This run uses the IHP SG13G2 PDK with a modified .lib file. The gates' delay, capacitance and power values were changed, so the results differ from those of the original IHP SG13G2. The other PDK files (.lef, .gds, wire RC) are unchanged.

===== src/rtl/i_tree_multi.sv =====
// ---------------------------------------------------------------------------
// i_tree_multi
//   Multi-channel isolation-tree anomaly detector. Each serial sensor channel
//   is deserialised (MSB first) into DATA_WIDTH-bit words. Completed words
//   wait in a one-deep holding register per channel. A round-robin arbiter
//   feeds them one at a time into a shared engine that walks a binary tree
//   held in a runtime-writable node table. The engine reports the number of
//   nodes visited and flags short paths as anomalies.
//
// Ports
//   clk              rising-edge clock
//   reset            synchronous, active-low
//   sensor_data      serial bit per channel
//   sensor_valid     qualifies sensor_data per channel
//   cfg_we/cfg_addr/cfg_thr/cfg_leaf   node-table write port
//   cfg_ready        engine idle, node-table writes accepted
//   result_valid     one-cycle result pulse
//   result_ch        channel of the latest result (held)
//   result_len       path length of the latest result (held)
//   anomaly_detected result_valid & (result_len < ANOMALY_LEN)
//   overrun          sticky per-channel word-drop flag
//   dbg_state_o      engine FSM state (0 idle, 1 eval, 2 done)
//
// Handshake: a node-table write is taken at the rising edge where
// cfg_we && cfg_ready; with cfg_ready low the write is dropped, not stalled.
// result_valid is a single-cycle pulse with no back-pressure.
// ---------------------------------------------------------------------------
module i_tree_multi #(
  parameter int NUM_CH      = 4,
  parameter int DATA_WIDTH  = 8,
  parameter int TREE_DEPTH  = 4,
  parameter int ANOMALY_LEN = 3
) (
  input  logic                                clk,
  input  logic                                reset,
  input  logic [NUM_CH-1:0]                   sensor_data,
  input  logic [NUM_CH-1:0]                   sensor_valid,
  input  logic                                cfg_we,
  input  logic [$clog2(2**TREE_DEPTH-1)-1:0]  cfg_addr,
  input  logic [DATA_WIDTH-1:0]               cfg_thr,
  input  logic                                cfg_leaf,
  output logic                                cfg_ready,
  output logic                                result_valid,
  output logic [$clog2(NUM_CH)-1:0]           result_ch,
  output logic [$clog2(TREE_DEPTH+1)-1:0]     result_len,
  output logic                                anomaly_detected,
  output logic [NUM_CH-1:0]                   overrun,
  output logic [1:0]                          dbg_state_o
);

  localparam int NODES = 2**TREE_DEPTH - 1;
  localparam int AW    = $clog2(NODES);
  localparam int CW    = $clog2(NUM_CH);
  localparam int LW    = $clog2(TREE_DEPTH + 1);
  localparam int BW    = $clog2(DATA_WIDTH);

  typedef enum logic [1:0] {
    S_IDLE = 2'd0,
    S_EVAL = 2'd1,
    S_DONE = 2'd2
  } state_e;

  state_e state_q, state_d;

  // Deserialiser and holding registers
  logic [DATA_WIDTH-1:0] word_q [NUM_CH];
  logic [DATA_WIDTH-1:0] word_d [NUM_CH];
  logic [BW-1:0]         cnt_q  [NUM_CH];
  logic [BW-1:0]         cnt_d  [NUM_CH];
  logic [DATA_WIDTH-1:0] hold_q [NUM_CH];
  logic [DATA_WIDTH-1:0] hold_d [NUM_CH];
  logic [NUM_CH-1:0]     pend_q, pend_d;
  logic [NUM_CH-1:0]     ovr_q, ovr_d;

  // Node table
  logic [DATA_WIDTH-1:0] thr_q [NODES];
  logic [NODES-1:0]      leaf_q;

  // Engine datapath
  logic [DATA_WIDTH-1:0] eval_q, eval_d;
  logic [AW-1:0]         node_q, node_d;
  logic [LW-1:0]         len_q, len_d, len_inc;
  logic [CW-1:0]         ptr_q, ptr_d;
  logic [CW-1:0]         res_ch_q, res_ch_d;
  logic [LW-1:0]         res_len_q, res_len_d;

  logic                  gnt_found;
  logic [CW-1:0]         gnt_ch;
  logic                  grant;
  logic                  walk_end;
  logic                  cfg_hit;

  // Round-robin search: first pending channel strictly after ptr_q, wrapping.
  always_comb begin
    gnt_found = 1'b0;
    gnt_ch    = '0;
    for (int i = 1; i <= NUM_CH; i++) begin
      for (int c = 0; c < NUM_CH; c++) begin
        if (!gnt_found && pend_q[c] && (((int'(ptr_q) + i) % NUM_CH) == c)) begin
          gnt_found = 1'b1;
          gnt_ch    = CW'(c);
        end
      end
    end
  end

  assign grant    = (state_q == S_IDLE) && gnt_found;
  assign len_inc  = len_q + LW'(1);
  assign walk_end = leaf_q[node_q] || (len_inc == LW'(TREE_DEPTH));
  assign cfg_hit  = cfg_we && cfg_ready && (int'(cfg_addr) < NODES);

  // Deserialisers. A grant clears pending before a same-cycle completion on
  // the same channel re-arms it, so the engine takes the old word and the new
  // one is kept without counting as an overrun.
  always_comb begin
    for (int c = 0; c < NUM_CH; c++) begin
      word_d[c] = word_q[c];
      cnt_d[c]  = cnt_q[c];
      hold_d[c] = hold_q[c];
      pend_d[c] = pend_q[c];
      ovr_d[c]  = ovr_q[c];
      if (grant && (gnt_ch == CW'(c))) begin
        pend_d[c] = 1'b0;
      end
      if (sensor_valid[c]) begin
        word_d[c] = {word_q[c][DATA_WIDTH-2:0], sensor_data[c]};
        if (cnt_q[c] == BW'(DATA_WIDTH - 1)) begin
          cnt_d[c] = '0;
          if (pend_q[c] && !(grant && (gnt_ch == CW'(c)))) begin
            ovr_d[c] = 1'b1;
          end else begin
            hold_d[c] = word_d[c];
            pend_d[c] = 1'b1;
          end
        end else begin
          cnt_d[c] = cnt_q[c] + BW'(1);
        end
      end
    end
  end

  // FSM: state register
  always_ff @(posedge clk) begin
    if (!reset) begin
      state_q <= S_IDLE;
    end else begin
      state_q <= state_d;
    end
  end

  // FSM: next state
  always_comb begin
    state_d = state_q;
    case (state_q)
      S_IDLE:  if (gnt_found) state_d = S_EVAL;
      S_EVAL:  if (walk_end)  state_d = S_DONE;
      S_DONE:  state_d = S_IDLE;
      default: state_d = S_IDLE;
    endcase
  end

  // FSM: outputs
  always_comb begin
    cfg_ready    = (state_q == S_IDLE);
    result_valid = (state_q == S_DONE);
  end

  // Engine datapath: one tree level per EVAL cycle. Children of node n are
  // 2n+1 (value below threshold) and 2n+2; a branch is only taken above the
  // last level, so the shifted node index never overflows.
  always_comb begin
    eval_d    = eval_q;
    node_d    = node_q;
    len_d     = len_q;
    ptr_d     = ptr_q;
    res_ch_d  = res_ch_q;
    res_len_d = res_len_q;
    if (grant) begin
      eval_d = hold_q[gnt_ch];
      node_d = '0;
      len_d  = '0;
      ptr_d  = gnt_ch;
    end else if (state_q == S_EVAL) begin
      len_d = len_inc;
      if (walk_end) begin
        res_len_d = len_inc;
        res_ch_d  = ptr_q;
      end else if (eval_q < thr_q[node_q]) begin
        node_d = {node_q[AW-2:0], 1'b1};
      end else begin
        node_d = {node_q[AW-2:0], 1'b0} + AW'(2);
      end
    end
  end

  always_ff @(posedge clk) begin
    if (!reset) begin
      for (int c = 0; c < NUM_CH; c++) begin
        word_q[c] <= '0;
        cnt_q[c]  <= '0;
        hold_q[c] <= '0;
      end
      pend_q <= '0;
      ovr_q  <= '0;
      for (int n = 0; n < NODES; n++) begin
        thr_q[n] <= '0;
      end
      leaf_q    <= '0;
      eval_q    <= '0;
      node_q    <= '0;
      len_q     <= '0;
      ptr_q     <= CW'(NUM_CH - 1);  // channel 0 wins the first arbitration
      res_ch_q  <= '0;
      res_len_q <= '0;
    end else begin
      for (int c = 0; c < NUM_CH; c++) begin
        word_q[c] <= word_d[c];
        cnt_q[c]  <= cnt_d[c];
        hold_q[c] <= hold_d[c];
      end
      pend_q <= pend_d;
      ovr_q  <= ovr_d;
      if (cfg_hit) begin
        thr_q[cfg_addr]  <= cfg_thr;
        leaf_q[cfg_addr] <= cfg_leaf;
      end
      eval_q    <= eval_d;
      node_q    <= node_d;
      len_q     <= len_d;
      ptr_q     <= ptr_d;
      res_ch_q  <= res_ch_d;
      res_len_q <= res_len_d;
    end
  end

  assign anomaly_detected = result_valid && (res_len_q < LW'(ANOMALY_LEN));
  assign result_ch        = res_ch_q;
  assign result_len       = res_len_q;
  assign overrun          = ovr_q;
  assign dbg_state_o      = state_q;

endmodule


===== config.mk =====
export PLATFORM = ihp-sg13g2
export DESIGN_NAME = i_tree_multi
export DESIGN_NICKNAME = d
export VERILOG_FILES = /design/src/rtl/i_tree_multi.sv
export SDC_FILE = /design/constraint.sdc
export NUM_CORES = 1
export LEC_CHECK = 0
export ABC_AREA = 1
export BUFFER_PORTS_ARGS = -buffer_cell sg13g2_buf_2
export CORE_MARGIN = 24
export CORE_UTILIZATION = 38
export CTS_CLUSTER_DIAMETER = 30
export DETAILED_ROUTE_END_ITERATION = 16
export GPL_TIMING_DRIVEN = 0
export HOLD_SLACK_MARGIN = 0.12
export LIB_FILES = /design/modified/sg13g2_stdcell_typ_1p20V_25C.lib
export PLACE_DENSITY_LB_ADDON = 0.08
export SLEW_MARGIN = 10
export SYNTH_ARGS = -nofsm -noshare
export SYNTH_HDL_FRONTEND = slang
export SYNTH_SLANG_ARGS = --single-unit

===== constraint.sdc =====
create_clock -name clk -period 4.4 [get_ports clk]
set_clock_uncertainty 0.1 [all_clocks]
set_input_delay 0.22 -clock clk [delete_from_list [all_inputs] [get_ports clk]]
set_output_delay 0.22 -clock clk [all_outputs]
set_load 0.02 [all_outputs]

===== ihp-sg13g2_excerpts/config.mk =====
# From ihp-sg13g2/config.mk (excerpt)
# A value set with ?= is a default, which the design's own settings replace.
export DONT_USE_CELLS += \
sg13g2_lgcp_1 \
sg13g2_sighold \
sg13g2_slgcp_1 \
sg13g2_dfrbp_2
export MIN_ROUTING_LAYER    ?= Metal2
export MAX_ROUTING_LAYER    ?= Metal5

===== ihp-sg13g2_excerpts/tech.lef =====
# From ihp-sg13g2/lef/sg13g2_tech.lef (excerpt)
LAYER Metal1
  TYPE ROUTING ;
  DIRECTION HORIZONTAL ;
  PITCH 0.42 ;
  WIDTH 0.16 ;
END Metal1
LAYER Metal2
  TYPE ROUTING ;
  DIRECTION VERTICAL ;
  PITCH 0.48 ;
  WIDTH 0.20 ;
END Metal2
LAYER Metal3
  TYPE ROUTING ;
  DIRECTION HORIZONTAL ;
  PITCH 0.42 ;
  WIDTH 0.20 ;
END Metal3
LAYER Metal4
  TYPE ROUTING ;
  DIRECTION VERTICAL ;
  PITCH 0.48 ;
  WIDTH 0.20 ;
END Metal4
LAYER Metal5
  TYPE ROUTING ;
  DIRECTION HORIZONTAL ;
  PITCH 0.42 ;
  WIDTH 0.20 ;
END Metal5
# From ihp-sg13g2/lef/sg13g2_stdcell.lef (excerpt)
SITE CoreSite
  CLASS CORE ;
  SIZE 0.48 BY 3.78 ;
END CoreSite

===== ihp-sg13g2_excerpts/setRC.tcl =====
# From ihp-sg13g2/setRC.tcl (excerpt)
# Resistance in kohm and capacitance in pF, per um of wire. Final timing uses extracted values instead.
set_layer_rc -layer Metal2 -resistance 2.53519E-03 -capacitance 1.69121E-04
set_layer_rc -layer Metal3 -resistance 1.54329E-03 -capacitance 1.82832E-04
set_layer_rc -layer Metal4 -resistance 6.31424E-04 -capacitance 1.66454E-04
set_layer_rc -layer Metal5 -resistance 6.84051E-04 -capacitance 8.57431E-05
set_wire_rc -signal -resistance 2.07259E-03 -capacitance 1.73072E-04
set_wire_rc -clock -resistance 2.48603E-03 -capacitance 1.44812E-04

===== ihp-sg13g2_excerpts/modified/cells.lib =====
/* Modified .lib (not the original IHP SG13G2 values) */
/* An excerpt, not the whole library; the values are the modified ones that the flow read. It holds,
   for a selection of cell families, the type with the most instances after synthesis of the first
   run. It also covers part of the worst setup path after layout of the first run. Some of that
   path's arcs have their delay table, with only the index points near the path's slews and loads.
   Further tables are examples, with their first few index points only. Everything else is left out.
   */
/* /design/modified/sg13g2_stdcell_typ_1p20V_25C.lib (modified) */
library (sg13g2_stdcell_typ_1p20V_25C) {
  delay_model : table_lookup;
  capacitive_load_unit (1,pf);
  leakage_power_unit : "1pW";
  time_unit : "1ns";
  voltage_unit : "1V";
  nom_voltage : 1.2;
  power_lut_template (POWER_7x7ds1) {
    variable_1 : input_transition_time;
    variable_2 : total_output_net_capacitance;
  }
  lu_table_template (TIMING_DELAY_7x7ds1) {
    variable_1 : input_net_transition;
    variable_2 : total_output_net_capacitance;
  }
  power_lut_template (passive_POWER_7x1ds1) {
    variable_1 : input_transition_time;
  }
  cell (sg13g2_a21oi_1) {
    area : 9.072;
    pin (Y) {
      direction : "output";
      function : "!((A1*A2)+B1)";
      timing () {
        related_pin : "A2";
        timing_sense : negative_unate;
        timing_type : combinational;
        cell_rise (TIMING_DELAY_7x7ds1) {
          index_1 ("0.0186, 0.0966, 0.174");
          index_2 ("0.001, 0.0234, 0.039, 0.0648");
          values ( \
            "0.0653851, 0.221877, 0.32939, 0.50719", \
            "0.0989182, 0.261368, 0.369049, 0.546788", \
            "0.119162, 0.294496, 0.403214, 0.581153" \
          );
        }
      }
    }
    pin (A1) {
      direction : "input";
      capacitance : 0.00289336;
      rise_capacitance : 0.00286648;
      fall_capacitance : 0.00292024;
    }
    pin (A2) {
      direction : "input";
      capacitance : 0.00292751;
      rise_capacitance : 0.00297199;
      fall_capacitance : 0.00288303;
    }
    pin (B1) {
      direction : "input";
      capacitance : 0.00276316;
      rise_capacitance : 0.00283085;
      fall_capacitance : 0.00269548;
    }
  }
  cell (sg13g2_a22oi_1) {
    area : 10.8486;
    cell_leakage_power : 152.752;
    pin (Y) {
      direction : "output";
      function : "!((A1*A2)+(B1*B2))";
    }
    pin (A1) {
      direction : "input";
      capacitance : 0.00297947;
      rise_capacitance : 0.00295735;
      fall_capacitance : 0.00300158;
    }
    pin (A2) {
      direction : "input";
      capacitance : 0.00297186;
      rise_capacitance : 0.00302118;
      fall_capacitance : 0.00292256;
    }
    pin (B1) {
      direction : "input";
      capacitance : 0.00291636;
      rise_capacitance : 0.00304805;
      fall_capacitance : 0.00278467;
    }
    pin (B2) {
      direction : "input";
      capacitance : 0.00289477;
      rise_capacitance : 0.00295564;
      fall_capacitance : 0.00283392;
    }
  }
  cell (sg13g2_and2_1) {
    area : 9.072;
    cell_leakage_power : 110.088;
    pin (X) {
      direction : "output";
      function : "(A*B)";
      timing () {
        related_pin : "A";
        timing_sense : positive_unate;
        timing_type : combinational;
        cell_rise (TIMING_DELAY_7x7ds1) {
          index_1 ("0.0186, 0.0966, 0.174");
          index_2 ("0.001, 0.0234");
          values ( \
            "0.10475, 0.21343", \
            "0.15561, 0.265827", \
            "0.188985, 0.300508" \
          );
        }
      }
    }
    pin (A) {
      direction : "input";
      capacitance : 0.00282224;
      rise_capacitance : 0.00282425;
      fall_capacitance : 0.00282022;
    }
    pin (B) {
      direction : "input";
      capacitance : 0.00281509;
      rise_capacitance : 0.00287434;
      fall_capacitance : 0.00275584;
    }
  }
  cell (sg13g2_buf_1) {
    area : 7.2576;
    cell_leakage_power : 81.6346;
    pin (X) {
      direction : "output";
      function : "A";
    }
    pin (A) {
      direction : "input";
      capacitance : 0.0026029;
      rise_capacitance : 0.00263664;
      fall_capacitance : 0.00256916;
    }
  }
  cell (sg13g2_buf_4) {
    area : 14.5152;
    pin (X) {
      direction : "output";
      function : "A";
      timing () {
        related_pin : "A";
        timing_sense : positive_unate;
        timing_type : combinational;
        cell_fall (TIMING_DELAY_7x7ds1) {
          index_1 ("0.0186, 0.0966, 0.174");
          index_2 ("0.001, 0.0936");
          values ( \
            "0.0611957, 0.124113", \
            "0.0978482, 0.161754", \
            "0.122034, 0.187985" \
          );
        }
      }
    }
    pin (A) {
      direction : "input";
      capacitance : 0.00425747;
      rise_capacitance : 0.00443808;
      fall_capacitance : 0.00407688;
    }
  }
  cell (sg13g2_dfrbpq_1) {
    area : 48.9888;
    cell_leakage_power : 331.835;
    pin (Q) {
      direction : "output";
      function : "IQ";
      timing () {
        related_pin : "CLK";
        timing_sense : non_unate;
        timing_type : rising_edge;
        cell_fall (TIMING_DELAY_7x7ds1) {
          index_1 ("0.0186, 0.0966");
          index_2 ("0.001, 0.0234");
          values ( \
            "0.128057, 0.173568", \
            "0.159272, 0.204888" \
          );
        }
      }
    }
    pin (CLK) {
      direction : "input";
      capacitance : 0.00307434;
      rise_capacitance : 0.00329598;
      fall_capacitance : 0.00281577;
      internal_power () {
        rise_power (passive_POWER_7x1ds1) {
          index_1 ("0.0186, 0.0966, 0.174");
          values ( \
            "0.00994212, 0.00959445, 0.00961821" \
          );
        }
      }
    }
    pin (D) {
      direction : "input";
      capacitance : 0.00157578;
      rise_capacitance : 0.00156458;
      fall_capacitance : 0.00158699;
    }
    pin (RESET_B) {
      direction : "input";
      capacitance : 0.00564619;
      rise_capacitance : 0.00565721;
      fall_capacitance : 0.005637;
    }
    ff (IQ,IQN) {
      clear : "RESET_B'";
      clocked_on : "CLK";
      next_state : "D";
    }
  }
  cell (sg13g2_inv_1) {
    area : 5.4432;
    cell_leakage_power : 69.3035;
    pin (Y) {
      direction : "output";
      function : "!(A)";
      internal_power () {
        related_pin : "A";
        rise_power (POWER_7x7ds1) {
          index_1 ("0.0186, 0.0966, 0.174");
          index_2 ("0.001, 0.0234, 0.039");
          values ( \
            "0.001488, 0.00191348, 0.00190763", \
            "0.00148756, 0.00167663, 0.00175176", \
            "0.00166737, 0.00162205, 0.00166743" \
          );
        }
      }
    }
    pin (A) {
      direction : "input";
      capacitance : 0.0028101;
      rise_capacitance : 0.00286082;
      fall_capacitance : 0.0027594;
    }
  }
  cell (sg13g2_inv_2) {
    area : 7.2576;
    pin (Y) {
      direction : "output";
      function : "!(A)";
      timing () {
        related_pin : "A";
        timing_sense : negative_unate;
        timing_type : combinational;
        cell_rise (TIMING_DELAY_7x7ds1) {
          index_1 ("0.0966, 0.174");
          index_2 ("0.001, 0.0468");
          values ( \
            "0.0282773, 0.106441", \
            "0.0347143, 0.134488" \
          );
        }
      }
    }
    pin (A) {
      direction : "input";
      capacitance : 0.00556138;
      rise_capacitance : 0.00566087;
      fall_capacitance : 0.00546188;
    }
  }
  cell (sg13g2_mux2_1) {
    area : 18.144;
    cell_leakage_power : 258.656;
    pin (X) {
      direction : "output";
      function : "(!S*A0)+(S*A1)";
      timing () {
        related_pin : "A0";
        timing_sense : positive_unate;
        timing_type : combinational;
        cell_rise (TIMING_DELAY_7x7ds1) {
          index_1 ("0.0186, 0.0966");
          index_2 ("0.001, 0.0234, 0.039");
          values ( \
            "0.104202, 0.197346, 0.255893", \
            "0.151042, 0.244625, 0.3033" \
          );
        }
      }
    }
    pin (A0) {
      direction : "input";
      capacitance : 0.00311422;
      rise_capacitance : 0.00316177;
      fall_capacitance : 0.00306665;
    }
    pin (A1) {
      direction : "input";
      capacitance : 0.00323076;
      rise_capacitance : 0.00327813;
      fall_capacitance : 0.0031834;
    }
    pin (S) {
      direction : "input";
      capacitance : 0.00565635;
      rise_capacitance : 0.00570818;
      fall_capacitance : 0.00560451;
    }
  }
  cell (sg13g2_nand3_1) {
    area : 9.072;
    cell_leakage_power : 67.1323;
    pin (Y) {
      direction : "output";
      function : "!(A*B*C)";
      timing () {
        related_pin : "A";
        timing_sense : negative_unate;
        timing_type : combinational;
        cell_rise (TIMING_DELAY_7x7ds1) {
          index_1 ("0.0186, 0.0966");
          index_2 ("0.001, 0.0234, 0.039");
          values ( \
            "0.0348413, 0.121567, 0.180371", \
            "0.0670401, 0.18002, 0.240716" \
          );
        }
      }
    }
    pin (A) {
      direction : "input";
      capacitance : 0.00357091;
      rise_capacitance : 0.00361552;
      fall_capacitance : 0.00352631;
    }
    pin (B) {
      direction : "input";
      capacitance : 0.00373177;
      rise_capacitance : 0.00386249;
      fall_capacitance : 0.00360105;
    }
    pin (C) {
      direction : "input";
      capacitance : 0.00369417;
      rise_capacitance : 0.00384431;
      fall_capacitance : 0.00354403;
    }
  }
  cell (sg13g2_nor2_1) {
    area : 7.2576;
    cell_leakage_power : 68.8265;
    pin (Y) {
      direction : "output";
      function : "!(A+B)";
      internal_power () {
        related_pin : "B";
        rise_power (POWER_7x7ds1) {
          index_1 ("0.0186, 0.0966, 0.174");
          index_2 ("0.001, 0.0234, 0.039");
          values ( \
            "0.00148145, 0.00175854, 0.0017602", \
            "0.00142613, 0.00159055, 0.00161411", \
            "0.00152832, 0.00157588, 0.00158851" \
          );
        }
      }
    }
    pin (A) {
      direction : "input";
      capacitance : 0.00285824;
      rise_capacitance : 0.00283145;
      fall_capacitance : 0.00288503;
    }
    pin (B) {
      direction : "input";
      capacitance : 0.00274392;
      rise_capacitance : 0.0028132;
      fall_capacitance : 0.00267462;
    }
  }
  cell (sg13g2_nor3_1) {
    area : 9.072;
    pin (Y) {
      direction : "output";
      function : "!(A+B+C)";
      timing () {
        related_pin : "C";
        timing_sense : negative_unate;
        timing_type : combinational;
        cell_fall (TIMING_DELAY_7x7ds1) {
          index_1 ("0.0186, 0.0966, 0.174");
          index_2 ("0.001, 0.0234");
          values ( \
            "0.0198072, 0.0608448", \
            "0.0393614, 0.0991377", \
            "0.0496425, 0.127643" \
          );
        }
      }
    }
    pin (A) {
      direction : "input";
      capacitance : 0.00283032;
      rise_capacitance : 0.00279192;
      fall_capacitance : 0.00286871;
    }
    pin (B) {
      direction : "input";
      capacitance : 0.00284092;
      rise_capacitance : 0.00283189;
      fall_capacitance : 0.00284997;
    }
    pin (C) {
      direction : "input";
      capacitance : 0.00272483;
      rise_capacitance : 0.00279761;
      fall_capacitance : 0.00265206;
    }
  }
  cell (sg13g2_o21ai_1) {
    area : 9.072;
    cell_leakage_power : 89.9144;
    pin (Y) {
      direction : "output";
      function : "!((A1+A2)*B1)";
      timing () {
        related_pin : "A1";
        timing_sense : negative_unate;
        timing_type : combinational;
        cell_rise (TIMING_DELAY_7x7ds1) {
          index_1 ("0.0186, 0.0966");
          index_2 ("0.001, 0.0234, 0.039");
          values ( \
            "0.0594889, 0.199028, 0.294576", \
            "0.08486, 0.227868, 0.323668" \
          );
        }
      }
    }
    pin (A1) {
      direction : "input";
      capacitance : 0.00448416;
      rise_capacitance : 0.00460736;
      fall_capacitance : 0.00436096;
    }
    pin (A2) {
      direction : "input";
      capacitance : 0.004443;
      rise_capacitance : 0.00469163;
      fall_capacitance : 0.00419437;
    }
    pin (B1) {
      direction : "input";
      capacitance : 0.00426881;
      rise_capacitance : 0.00438849;
      fall_capacitance : 0.00414912;
    }
  }
  cell (sg13g2_tiehi) {
    area : 7.2576;
    cell_leakage_power : 42.9689;
    pin (L_HI) {
      direction : "output";
      function : "1";
    }
  }
  cell (sg13g2_xnor2_1) {
    area : 14.5152;
    cell_leakage_power : 186.976;
    pin (Y) {
      direction : "output";
      function : "!(A^B)";
      timing () {
        related_pin : "A";
        timing_sense : non_unate;
        timing_type : combinational;
        cell_rise (TIMING_DELAY_7x7ds1) {
          index_1 ("0.0186, 0.0966, 0.174");
          index_2 ("0.001, 0.0234");
          values ( \
            "0.0674512, 0.231155", \
            "0.101603, 0.271043", \
            "0.122819, 0.305495" \
          );
        }
      }
    }
    pin (A) {
      direction : "input";
      capacitance : 0.0053407;
      rise_capacitance : 0.00537223;
      fall_capacitance : 0.00530917;
    }
    pin (B) {
      direction : "input";
      capacitance : 0.00483389;
      rise_capacitance : 0.00485413;
      fall_capacitance : 0.00481366;
    }
  }
}

The following results are with the modified .lib, not the original.
======== After elaboration in Yosys (flattened, before gate mapping) ========
Memory sizes are Yosys's and may differ from the RTL's. A register that Yosys moved wholly into a read port is not among the register bits.
Cells that the tools add are included.
storage, ports and cells
  flip-flop bits (word level) ............. 39
  memory bits (writable) .................. 196
  input bits .............................. 24
  output and inout bits ................... 14
  logic and storage cells ................. 277
  memories kept ........................... 4
memories
  memory  depth  width  read ports  clocked after Yosys merged registers in  wr ports  line  source
  thr_q   15     8      1           1                                        15        76    logic [DATA_WIDTH-1:0] thr_q [NODES];
  hold_q  4      8      1           1                                        4         70    logic [DATA_WIDTH-1:0] hold_q [NUM_CH];
  word_q  4      8      4           0                                        4         66    logic [DATA_WIDTH-1:0] word_q [NUM_CH];
  cnt_q   4      3      4           0                                        4         68    logic [BW-1:0] cnt_q [NUM_CH];
cells by class
  $add $sub $neg .......................... 10
  order comparisons ....................... 6
  eq/ne operators ......................... 36
  mux-type cells .......................... 102
  bitwise gates (word level) .............. 19
  reductions and logical operators ........ 88
operators by type and width
  cell                                                                          count
  8-bit two-way mux                                                             25
  32-bit logical NOT                                                            4
  1-bit logical AND                                                             44
  1-bit two-way mux                                                             41
  3-bit == test, second input constant                                          13
  3-bit two-way mux                                                             12
  2-bit two-way mux                                                             16
  1-bit logical NOT                                                             20
  4-bit two-way mux                                                             4
  4-bit AND reduction                                                           4
  3-bit by 1-bit adder with 3-bit output, second input constant                 5
  15-bit bitwise mux                                                            1
  3-bit AND reduction                                                           5
  3-bit by 2-bit == test with 1-bit output, second input constant               4
  3-bit inequality test, second input constant                                  4
  1-bit OR                                                                      12
  4-bit by 5-bit less-than comparator with 1-bit output, second input constant  2
  2-bit inequality test, second input constant                                  5
  2-bit OR reduction                                                            5
  8-bit less-than comparator                                                    1
  8-bit OR reduction                                                            1
  2-bit == test, second input constant                                          3
  2-bit by 1-bit adder with 2-bit output, second input constant                 2
  2-bit adder, second input constant                                            2
  15 further kinds                                                              26

======== Longest topological paths before layout ========
Gate-level depths: netlist of the first run.
  word-level depth ........................ 74
  depth in mapped cells ................... 26
  depth with buffers taken out ............ 24

======== Worst setup path before layout of the first run ========
OpenSTA, ideal clock, no wires.
  path type ............................... flip-flop to flip-flop
  from .................................... register ptr_q[0]
  to ...................................... memory hold_q[0][1]
  data arrival time ....................... 1.395 ns
  slack ................................... 2.812 ns
  cell stages (with the launch flop) ...... 25
  path buffers ............................ 2
  path through ............................ dfrbpq_1 > buf_16 > inv_8 > nor3_2 > a21oi_2 > nand2_2 > nor2_2 > inv_2 > nor2_2 > inv_4 > nor2_2 > inv_4 > nor2b_2 > nor3_2 > inv_2 > nor3_2 > nand2_2 > nor2_2 > nor2_2 > nor2_2 > buf_8 > inv_8 > nor2b_2 > nor2_2 > inv_2
RTL lines
  item                    line  source
  start, declared         83    logic [CW-1:0] ptr_q, ptr_d;
  start signal, assigned  212   ptr_q <= CW'(NUM_CH - 1);
  start signal, assigned  230   ptr_q <= ptr_d;
  end, declared           70

======== The excerpt's cells in the synthesized netlist of the first run ========
instances and area
  cell              count  area of all instances (um^2)
  nor2_1            363    2634.5
  inv_1             288    1567.6
  dfrbpq_1          243    11904.3
  nor3_1            217    1968.6
  a22oi_1           124    1345.2
  buf_1             68     493.5
  a21oi_1           56     508.0
  inv_2             17     123.4
  and2_1            9      81.6
  buf_4             7      101.6
  nand3_1           3      27.2
  o21ai_1           2      18.1
  mux2_1            1      18.1
  xnor2_1           1      14.5
  tiehi             1      7.3
  other types (18)  142    1671.1
  total             1542   22484.8

======== Cell delays on the worst setup path of the routed design of the first run ========
Loads are pin plus wire capacitance. Wire resistance can move a delay away from a plain table lookup.
start of the path
  path type ............................... flip-flop to flip-flop
  launch clock arrival .................... 0.4217 ns
arc by arc
  cell      arc       transitions   wire delay to the input (ns)  slew at the input (ns)  load (pF)  arc delay (ns)  output arrival (ns)
  dfrbpq_1  CLK -> Q  rise -> fall  0.0000                        0.0208                  0.0058     0.1386          0.5602
  buf_4     A -> X    fall -> fall  0.0001                        0.0225                  0.0158     0.0730          0.6333
  buf_1     A -> X    fall -> fall  0.0002                        0.0260                  0.0450     0.1557          0.7892
  inv_2     A -> Y    fall -> rise  0.0006                        0.1410                  0.0076     0.0449          0.8348
  buf_1     A -> X    rise -> rise  0.0000                        0.0357                  0.0521     0.1977          1.0326
  buf_2     A -> X    rise -> rise  0.0010                        0.2123                  0.0227     0.1580          1.1915
  buf_1     A -> X    rise -> rise  0.0002                        0.0600                  0.0700     0.2564          1.4480
  buf_4     A -> X    rise -> rise  0.0029                        0.2830                  0.0294     0.1941          1.6450
  buf_1     A -> X    rise -> rise  0.0002                        0.0538                  0.0617     0.2319          1.8771
  a21oi_1   B1 -> Y   rise -> fall  0.0002                        0.2503                  0.0040     0.0939          1.9713
  nor3_1    B -> Y    fall -> rise  0.0000                        0.0965                  0.0039     0.1015          2.0728
  a21oi_1   B1 -> Y   rise -> fall  0.0000                        0.0791                  0.0141     0.0959          2.1687
  a21oi_1   A2 -> Y   fall -> rise  0.0003                        0.1419                  0.0290     0.3194          2.4884
  nor2_1    B -> Y    rise -> fall  0.0010                        0.3109                  0.0035     0.0678          2.5573
  a21oi_1   B1 -> Y   fall -> rise  0.0000                        0.0526                  0.0026     0.0787          2.6360
  nor2b_1   B_N -> Y  rise -> rise  0.0000                        0.0641                  0.0032     0.0868          2.7228
  nor2b_1   A -> Y    rise -> fall  0.0000                        0.0373                  0.0057     0.0324          2.7552
  nor2b_2   A -> Y    fall -> rise  0.0000                        0.0271                  0.0263     0.0902          2.8453
  nor2_1    B -> Y    rise -> fall  0.0006                        0.1018                  0.0080     0.0566          2.9026
  nor2_1    B -> Y    fall -> rise  0.0000                        0.0521                  0.0038     0.0518          2.9545
  nor3_1    C -> Y    rise -> fall  0.0000                        0.0454                  0.0037     0.0321          2.9866
  nor3_1    C -> Y    fall -> rise  0.0000                        0.0336                  0.0054     0.0829          3.0695
at the end point
  data arrival time ....................... 3.0696 ns
  required time ........................... 4.6020 ns
  slack ................................... 1.5324 ns

The following results are with the modified .lib, not the original.
==> implementation parameters, run 1 <==
Parameter                              Value

Layout
  Final antenna diode count ... 0
  Fin area ... 31300 sq um
  Most common cell after layout, fill and taps aside ... sg13g2_nor2_1
  Final std cells w/o fill ... 2093
  Count of nets after finishing ... 2047
  Fraction of layout cells with a size suffix above 1 ... 13.8%
  Utilization of the core after routing ... 54.1%
  Layout-stage area growth over the synthesis result ... 39.1%
  Most used cells in the layout excluding fill and tap cells ... sg13g2_nor2_1, sg13g2_inv_1, sg13g2_dfrbpq_1, sg13g2_tiehi, sg13g2_nor3_1
  Number of fill cells in the layout ... 3274

Power
  Static leakage ... 1400 nW
  Part of the power in registers ... 37.0%
  Max rail drop VDD ... 3.10 mV
  Net switching fraction of the power ... 20.3%
  Power per cell area ... 238 nW/um^2
  Total power draw ... 7.44 mW
  Internal power ... 5.93 mW
  Part of the total power dissipated in combinational logic ... 2.4%
  P_sw ... 1.51 mW
  Portion of total power attributed to the clock network ... 60.6%

Placed design
  Cell area after placement ... 25100 sq um
  RePlAce Congestion ... 0.468
  HPWL Detailed ... 41.0 mm
  DP Cell Count ... 1894
  Worst setup slack before clock tree synthesis ... 1540 ps
  Port Buf Inserts ... 24

Setup path
  Req. time, crit path ... 4600 ps
  Delay of the slowest cell on the worst path ... 320 ps
  Critical path cell sequence ... buf_4, buf_1, inv_2, buf_1, buf_2, buf_1, buf_4, buf_1, a21oi_1, nor3_1, a21oi_1, a21oi_1, nor2_1, a21oi_1, nor2b_1, nor2b_1, nor2b_2, nor2_1, nor2_1, nor3_1, nor3_1
  Peak fanout along the critical path ... 8
  Crit path capture type ... flop
  Critical path class ... reg -> reg
  Critical path launch point type ... flop
  Signal arrival time at the worst endpoint ... 3070 ps
  Slowest cell on the critical path ... sg13g2_a21oi_1

STA
  Clock period minus final worst setup slack ... 2870 ps
  Count of pins over their slew limit ... 0
  Worst slack on hold paths ... 143 ps
  Share of the cycle needed by the critical path after routing ... 65.2%
  Final Hold Viols ... 0
  Peak Freq ... 349 MHz
  Number of max-fanout violations in the final report ... 1
  Worst Max-Slew Pin Slew ... 492 ps
  Worst max-slew margin expressed relative to the limit ... 80.4%
  Final-layout setup total negative slack ... 0 ps
  Final setup violating endpoints ... 0
  Final Worst Setup Slack ... 1530 ps
  RSZ-0062 raised after global routing ... false

Logic synthesis
  Synthesized instance count ... 1542
  Cell area after synthesis ... 22500 sq um
  Synth Area per Inst ... 14.6 sq um
  Cell types with the largest area share after synthesis ... sg13g2_dfrbpq_1, sg13g2_nor2_1, sg13g2_nor3_1, sg13g2_inv_1, sg13g2_a22oi_1
  Post-synth top area share ... 52.9%
  Number of warnings printed during yosys synthesis ... 2
  #FFs+latches synth ... 243
  Share of synthesized area occupied by flip-flops and latches ... 52.9%
  Area leader, netlist ... sg13g2_dfrbpq_1
  Count of distinct cell types in the synthesized netlist ... 33

Global routing
  Initial antenna violation count ... 0
  Pin count of the biggest net entering global routing ... 17
  Aggregate global routing overflow ... 0
  Via count of the first global-routing pass ... 11265
  Routing layer with the top usage in global route ... Metal2
  Wire length of the first global-routing pass ... 80.2 mm
  Metal3 routing resource usage after global routing ... 12.4%
  Metal2 routing resource usage after global routing ... 21.5%
  GRT Overall Usage ... 8.36%
  Grt Metal4 use ... 0.586%

Floorplanning
  Well-tap cell count ... 0
  Horizontal die dimension ... 291 um
  Std-Cell Core Area ... 57800 sq um
  Effective utilization at floorplan ... 38.9%
  Placement row count ... 63
  Vertical die dimension ... 291 um
  Number of ports placed on the die boundary ... 38
  Die Outline Area ... 84800 sq um

Route
  Final ANT Viol Nets ... 0
  Pre-Repair DR Iteration Count ... 5
  Routed via count ... 11045
  Drt via density ... 5.28
  Starting DRT DRC Count ... 643
  Routed Wire Length ... 53.2 mm
  WL/cell ... 25.4 um
  Post-route DRC ... 0

Status
  Result of the run ... finished with violations
  Failing checks ... fanout limit

Job
  Max-Cap Viols ... 0

Clock network
  Clock latency of the later-clocked register in the worst-skew pair ... 420 ps
  Sinks on the clock net ... 243
  Number of buffers between clock root and the deepest sink ... 3
  Register clock-pin slew on the reported worst setup and hold paths ... 20 ps
  Number of H-tree levels ... 4
  Number of buffers created by CTS ... 102
  CTS tree ... done
  Post_cts resized ... 0
  Root Driver ... sg13g2_buf_8

Min path
  Min-Delay Path Class ... reg -> reg
  Launch instance of the worst min-delay path ... word_q[1][6]
## layout make-up
cell class / instances / area (sq um) / area share, %
plain buffers: 93 / 860 / 2.75
clock inverters: 24 / 174 / 0.557
flip-flops and latches: 243 / 11900 / 38.1
repair buffers: 135 / 1250 / 4.00
inverters: 312 / 1790 / 5.72
multi-input cells: 893 / 7930 / 25.3
clock buffers: 150 / 5610 / 17.9
tie cells: 243 / 1760 / 5.64
## per-layer routing
| layer | wire length [um] | part of all wire (%) | up-vias |
|---|---|---|---|
| Metal1 | - | - | 5893 |
| Metal2 | 28600 | 54 | 4849 |
| Metal3 | 21700 | 41 | 303 |
| Metal4 | 2990 | 5.6 | 0 |
| Metal5 | 0 | 0 | - |
## cell usage after synthesis, drive strengths merged
| library cell | count |
|---|---|
| a21o | 15 |
| a21oi | 57 |
| a221oi | 2 |
| a22oi | 124 |
| and2 | 9 |
| and3 | 1 |
| buf | 93 |
| dfrbpq | 243 |
| inv | 312 |
| mux2 | 1 |
| nand2 | 3 |
| nand3 | 3 |
| nor2 | 383 |
| nor2b | 59 |
| nor3 | 223 |
| nor4 | 9 |
| o21ai | 2 |
| tiehi | 1 |
| xnor2 | 1 |
| xor2 | 1 |
## power groups by stage
stage	Combinational, mW	Clock, mW	Sequential (mW)
floorplan	0.102	0	2.76
global placement	0.147	0	2.77
detailed placement	0.162	0	2.77
CTS	0.175	4.54	2.75
global route	0.201	4.67	2.75
finish	0.177	4.51	2.75
## worst paths after layout
path | to | slack, ps | depth (start not counted)
max reg2reg | flop | 1530 | 21
max | flop | 1530 | 21
min | word_q[1][6] | 140 | 2
min reg2reg | word_q[1][6] | 140 | 2
## worst max-delay path, delay by kind of cell (launching register included)
family | cells | cell delay (ps)
flops | 1 | 140
buf+inv | 8 | 1310
simple gates | 9 | 600
compound gates | 4 | 590
## cells by family (layout without fill, tap and decap cells)
| group | after synthesis | in the layout | share of synthesized area (%) |
|---|---|---|---|
| simple gates | 690 | 690 | 25.7 |
| buf+inv | 405 | 714 | 11.8 |
| flops | 243 | 243 | 52.9 |
| compound gates | 200 | 200 | 9.36 |
| xor+xnor | 2 | 2 | 0.129 |
| other cells | 1 | 243 | 0.0323 |
| mux | 1 | 1 | 0.0807 |
## what timing repair did
item,4_1_cts,5_1_grt
hold buffers,25,0
setup buffers,0,0
setup endpoints to repair,0,0
endpoints found under the hold margin,91,0
## state kept, by name, indices dropped and copies added, names as in the netlist, named ones only
signal / flops
thr_q: 120
hold_q: 32
word_q: 28
leaf_q: 15
cnt_q: 12
eval_q: 8
node_q: 4
overrun: 4
pend_q: 4
len_q: 3
result_len: 3
dbg_state_o: 2
ptr_q: 2
result_ch: 2
No activity file was read; power rests on OpenSTA's default activity.
==> run 2, diff against run 1 <==
clock period = 2.6 ns   (was 4.4 ns; I/O delays follow)
The following results are with the modified .lib, not the original.
==> implementation parameters, run 2 (synthesis gave the netlist of run 1 again) <==
Parameter                              Value

Status
  Result of the run ... finished with violations
  Failing checks ... fanout limit

Route
  Final ANT Viol Nets ... 0
  Routed Wire Length ... 53.5 mm
  Metal2 wire length ... 28.8 mm
  Routed via count ... 11093
  WL/cell ... 25.4 um
  Routed wl Metal4 ... 3.12 mm
  Metal3 routed WL ... 21.6 mm
  Pre-Repair DR Iteration Count ... 4
  Post-route DRC ... 0
  Drt via density ... 5.27
  Starting DRT DRC Count ... 655

Global routing
  Aggregate global routing overflow ... 0
  Pin count of the biggest net entering global routing ... 17
  Initial antenna violation count ... 0
  Via count of the first global-routing pass ... 11298
  Wire length of the first global-routing pass ... 80.4 mm
  GRT Overall Usage ... 8.38%

STA
  Peak Freq ... 421 MHz
  Final-layout setup total negative slack ... 0 ps
  Worst slack on hold paths ... 144 ps
  Clock period minus final worst setup slack ... 2380 ps
  Worst Max-Slew Pin Slew ... 486 ps
  Final Hold Viols ... 0
  RSZ-0062 raised after global routing ... false
  Final setup violating endpoints ... 0
  Worst max-slew margin expressed relative to the limit ... 80.6%
  Share of the cycle needed by the critical path after routing ... 91.4%
  Number of max-fanout violations in the final report ... 1
  Count of pins over their slew limit ... 0

Floorplanning
  Std-Cell Core Area ... 57800 sq um
  Well-tap cell count ... 0
  Placement row count ... 63
  Effective utilization at floorplan ... 38.9%
  Horizontal die dimension ... 291 um
  Number of ports placed on the die boundary ... 38
  Vertical die dimension ... 291 um
  Die Outline Area ... 84800 sq um

Min path
  Hold Path Depth ... 2
  Min-Delay Path Class ... reg -> reg

Power
  Max rail drop VDD ... 5.38 mV
  Power per cell area ... 400 nW/um^2
  Part of the power in registers ... 37.0%
  Part of the total power dissipated in combinational logic ... 2.4%
  Net switching fraction of the power ... 20.3%
  Internal power ... 10.0 mW
  P_sw ... 2.55 mW
  Portion of total power attributed to the clock network ... 60.6%
  Static leakage ... 1390 nW

Clock network
  Number of buffers between clock root and the deepest sink ... 3
  Root Driver ... sg13g2_buf_8
  Clock latency of the later-clocked register in the worst-skew pair ... 420 ps
  Number of H-tree levels ... 4
  CTS tree ... done
  Register clock-pin slew on the reported worst setup and hold paths ... 20 ps
  Sinks on the clock net ... 243
  Number of buffers created by CTS ... 102
  Post-CTS setup-driven buffer insertion count ... 0

Setup path
  Signal arrival time at the worst endpoint ... 2580 ps
  Req. time, crit path ... 2810 ps
  Depth of the worst register-to-register path ... 20
  Peak fanout along the critical path ... 8
  Crit path capture type ... flop
  Critical path class ... reg -> reg
  Critical path launch point type ... flop

Placed design
  Port Buf Inserts ... 24
  HPWL Detailed ... 41.0 mm
  RePlAce Congestion ... 0.468

Layout
  Biggest registers after layout ... thr_q (120), hold_q (32), word_q (28)
  Number of fill cells in the layout ... 3263
  Most used cells in the layout excluding fill and tap cells ... sg13g2_nor2_1, sg13g2_inv_1, sg13g2_dfrbpq_1, sg13g2_tiehi, sg13g2_nor3_1
  Most common cell after layout, fill and taps aside ... sg13g2_nor2_1
  Fraction of layout cells with a size suffix above 1 ... 14.5%
  Register Area ... 11900 sq um
  Number of flip-flops in the largest register ... 120
  Most flop-heavy register ... thr_q
  Count of nets after finishing ... 2059
  Layout-stage area growth over the synthesis result ... 40.2%
  Area of the multi-input gates ... 7950 sq um
  Final antenna diode count ... 0

Job
  Max-Cap Viols ... 0
run 2: cell types whose count changed in the layout (fill, tap and decap cells not counted):
cell	before	now
sg13g2_buf_2	63	75
sg13g2_buf_1	154	141
sg13g2_nor3_2	6	7
sg13g2_a21oi_2	1	2
sg13g2_buf_4	7	8
sg13g2_nor3_1	217	216
sg13g2_a21oi_1	56	55
sg13g2_nor2_1	363	362
sg13g2_nor2_2	20	21
sg13g2_dlygate4sd3_1	25	37
run 2: critical path: stages (launching register included):
cell             delay (ps)
sg13g2_dfrbpq_1         180
sg13g2_buf_16            80
sg13g2_buf_1            210
sg13g2_nor3_1            90
sg13g2_nor2_2            90
sg13g2_nand2_2          100
sg13g2_nor2_2            60
sg13g2_inv_2             30
sg13g2_nor2_2            50
sg13g2_inv_4             30
sg13g2_nor4_2            80
sg13g2_inv_2             50
sg13g2_nor4_1            90
sg13g2_nor2_1            50
sg13g2_inv_1             90
sg13g2_buf_2            120
sg13g2_buf_1            170
sg13g2_buf_2            140
sg13g2_buf_1            180
sg13g2_a21oi_1          130
sg13g2_a21oi_1          140
run 2: path summary, 6_finish.rpt:
| path | from | endpoint | slack [ps] |
|---|---|---|---|
| hold reg to reg | word_q[1][6] | word_q[1][6] | 140 |
| setup reg to reg | ptr_q[1] | eval_q[4] | 220 |
| hold / removal | word_q[1][6] | word_q[1][6] | 140 |
| setup / recovery | ptr_q[1] | eval_q[4] | 220 |
run 2: power by group through the flow:
stage	logic (mW)	registers [mW]	clock network [mW]
global placement	0.248	4.68	0
CTS	0.303	4.66	7.68
detailed placement	0.275	4.69	0
finish	0.307	4.65	7.63
global route	0.347	4.66	7.90
floorplan	0.172	4.68	0
run 2: layer usage:
metal	vias up	global-route usage (%)	share of wire (%)
Metal1	5919	-	-
Metal4	0	0.586	5.8
Metal5	-	0	0
Metal3	310	12.4	40
Metal2	4864	21.6	54
run 2: what timing repair did:
item / 4_1_cts / 5_1_grt
endpoints found under the hold margin: 107 / 0
gates resized for setup: 5 / 12
setup endpoints to repair: 8 / 9
hold buffers: 37 / 0
run 2: per-stage QoR:
stage / setup WS (ps) / cells / util [%] / cell area, sq um / power [mW]
floorplan: 1010 / 1784 / - / 24200 / 4.85
global placement: 504 / 1808 / 42.3 / 24500 / 4.93
detailed placement: -256 / 1894 / 43.4 / 25100 / 4.96
CTS: 31.4 / 2105 / 54.4 / 31500 / 12.6
global route: 9.90 / 2105 / 54.5 / 31500 / 12.9
finish: 225 / 2105 / 54.5 / 31500 / 12.6
run 2: final cells by class:
| class | instances | share of cell area (%) |
|---|---|---|
| tie cells | 243 | 5.59 |
| plain buffers | 93 | 2.73 |
| clock inverters | 24 | 0.553 |
| repair buffers | 147 | 4.68 |
| inverters | 312 | 5.67 |
| multi-input cells | 893 | 25.2 |
| flip-flops and latches | 243 | 37.8 |
| clock buffers | 150 | 17.8 |
==> run 3, diff against run 2 <==
MAX_ROUTING_LAYER = Metal4   (was default)
The following results are with the modified .lib, not the original.
==> implementation parameters, run 3 (synthesis gave the netlist of run 1 again) <==
Parameter                              Value

Status
  Result of the run ... finished with violations
  Failing checks ... fanout limit

Clock network
  Post-CTS setup-driven buffer insertion count ... 0
  Clock latency of the later-clocked register in the worst-skew pair ... 430 ps
  Root Driver ... sg13g2_buf_8
  CTS tree ... done
  Sinks on the clock net ... 243
  Number of buffers between clock root and the deepest sink ... 3
  Number of H-tree levels ... 4
  Register clock-pin slew on the reported worst setup and hold paths ... 20 ps
  Number of buffers created by CTS ... 102

STA
  Final Worst Setup Slack ... 247 ps
  RSZ-0062 raised after global routing ... false
  Worst Max-Slew Pin Slew ... 477 ps
  Clock period minus final worst setup slack ... 2350 ps
  Peak Freq ... 425 MHz
  Final Hold Viols ... 0
  Number of max-fanout violations in the final report ... 1
  Worst max-slew margin expressed relative to the limit ... 81.0%
  Worst slack on hold paths ... 143 ps
  Count of pins over their slew limit ... 0
  Share of the cycle needed by the critical path after routing ... 90.5%
  Final setup violating endpoints ... 0

Layout
  Number of fill cells in the layout ... 3263
  Final std cells w/o fill ... 2105
  Register Area ... 11900 sq um
  Count of nets after finishing ... 2059
  Area of the multi-input gates ... 7950 sq um
  Most used cells in the layout excluding fill and tap cells ... sg13g2_nor2_1, sg13g2_inv_1, sg13g2_dfrbpq_1, sg13g2_tiehi, sg13g2_nor3_1
  Biggest registers after layout ... thr_q (120), hold_q (32), word_q (28)
  Most flop-heavy register ... thr_q
  Most common cell after layout, fill and taps aside ... sg13g2_nor2_1
  Fraction of layout cells with a size suffix above 1 ... 14.5%
  Final antenna diode count ... 0
  Utilization of the core after routing ... 54.5%
  Number of flip-flops in the largest register ... 120
  Layout-stage area growth over the synthesis result ... 40.2%

Floorplanning
  Effective utilization at floorplan ... 38.9%
  Die Outline Area ... 84800 sq um
  Vertical die dimension ... 291 um
  Well-tap cell count ... 0
  Number of ports placed on the die boundary ... 38
  Horizontal die dimension ... 291 um
  Placement row count ... 63
  Std-Cell Core Area ... 57800 sq um

Power
  Power per cell area ... 399 nW/um^2
  Portion of total power attributed to the clock network ... 60.6%
  P_sw ... 2.55 mW
  Total power draw ... 12.6 mW
  Part of the power in registers ... 37.0%
  Part of the total power dissipated in combinational logic ... 2.4%
  Internal power ... 10.0 mW
  Max rail drop VDD ... 5.39 mV
  Net switching fraction of the power ... 20.3%
  Static leakage ... 1390 nW

Route
  Routed via count ... 11139
  WL/cell ... 25.5 um
  Final ANT Viol Nets ... 0
  Starting DRT DRC Count ... 586
  Pre-Repair DR Iteration Count ... 5
  Drt via density ... 5.29
  Post-route DRC ... 0
  Routed Wire Length ... 53.6 mm

Setup path
  Critical path class ... reg -> reg
  Crit path capture type ... flop
  Critical path launch point type ... flop
  Signal arrival time at the worst endpoint ... 2560 ps
  Peak fanout along the critical path ... 8
  Worst setup slack for register-to-register paths ... 250 ps
  Worst setup path startpoint ... ptr_q[1]
  Destination of the worst register-to-register timing path ... eval_q[4]
  Depth of the worst register-to-register path ... 20
  Req. time, crit path ... 2810 ps
  Startpoint of the most critical register-to-register path ... ptr_q[1]

Min path
  Hold Path Depth ... 2
  Capture endpoint of the worst hold path ... word_q[1][6]
  Min-Delay Path Class ... reg -> reg
  Launch instance of the worst min-delay path ... word_q[1][6]

Placed design
  RePlAce Congestion ... 0.574
  DP Cell Count ... 1894
  Port Buf Inserts ... 24
  Worst setup slack before clock tree synthesis ... -256 ps
  HPWL Detailed ... 41.0 mm

Global routing
  Initial antenna violation count ... 0
  Via count of the first global-routing pass ... 11368
  GRT Overall Usage ... 11.6%
  Wire length of the first global-routing pass ... 80.6 mm
  Aggregate global routing overflow ... 0
  Pin count of the biggest net entering global routing ... 17

Job
  Max-Cap Viols ... 0
[run 3: cell counts in the layout (fill, tap and decap cells not counted)]
Identical to the previous run, type by type.
[run 3: worst max path at each step]
stage	endpoint	cells after the start	slack, ps
3_3_place_gp	flop	18	500
3_5_place_dp	node_q[1]	21	-260
5_1_grt	flop	23	10
6_report	eval_q[4]	20	250
2_1_floorplan	hold_q[0][1]	24	1010
4_1_cts	flop	21	30
[run 3: worst max-delay path, cell delays in order, from the launching register on]
cell and delay [ps]:
sg13g2_dfrbpq_1 180, sg13g2_buf_16 80, sg13g2_buf_1 210, sg13g2_nor3_1 90, sg13g2_nor2_2 90, sg13g2_nand2_2 100, sg13g2_nor2_2 60, sg13g2_inv_2 30
sg13g2_nor2_2 50, sg13g2_inv_4 30, sg13g2_nor4_2 80, sg13g2_inv_2 50, sg13g2_nor4_1 90, sg13g2_nor2_1 60, sg13g2_inv_1 90, sg13g2_buf_2 110
sg13g2_buf_1 160, sg13g2_buf_2 140, sg13g2_buf_1 180, sg13g2_a21oi_1 130, sg13g2_a21oi_1 130
[run 3: metrics by stage]
stage               cell area [sq um]  TNS (ps)
floorplan                       24200         0
global placement                24500         0
detailed placement              25100     -1850
CTS                             31500         0
global route                    31500         0
finish                          31500         0
[run 3: power by group through the flow]
| stage | sequential, mW | combinational, mW | clock, mW |
|---|---|---|---|
| after CTS | 4.66 | 0.303 | 7.68 |
| after detailed placement | 4.69 | 0.275 | 0 |
| after floorplan | 4.68 | 0.172 | 0 |
| final | 4.65 | 0.307 | 7.63 |
| after global placement | 4.68 | 0.248 | 0 |
| after global routing | 4.66 | 0.348 | 7.90 |
[run 3: cell type report]
| cell class | count | share of cell area (%) |
|---|---|---|
| buffer | 93 | 2.73 |
| clock buffer | 150 | 17.8 |
| inverter | 312 | 5.67 |
| timing repair buffer | 147 | 4.68 |
| clock inverter | 24 | 0.553 |
| sequential | 243 | 37.8 |
| tie | 243 | 5.59 |
| multi-input combinational | 893 | 25.2 |
[run 3: routing by layer]
layer,vias up,routed length (um),global-route usage (%)
Metal2,4907,28800,21.6
Metal5,-,0,-
Metal4,0,3150,0.586
Metal1,5911,-,-
Metal3,321,21600,12.4
[run 3: what timing repair did]
action / 4_1_cts / 5_1_grt
gates resized for setup: 5 / 12
setup endpoints to repair: 8 / 9
hold buffers: 37 / 0
endpoints found under the hold margin: 107 / 0
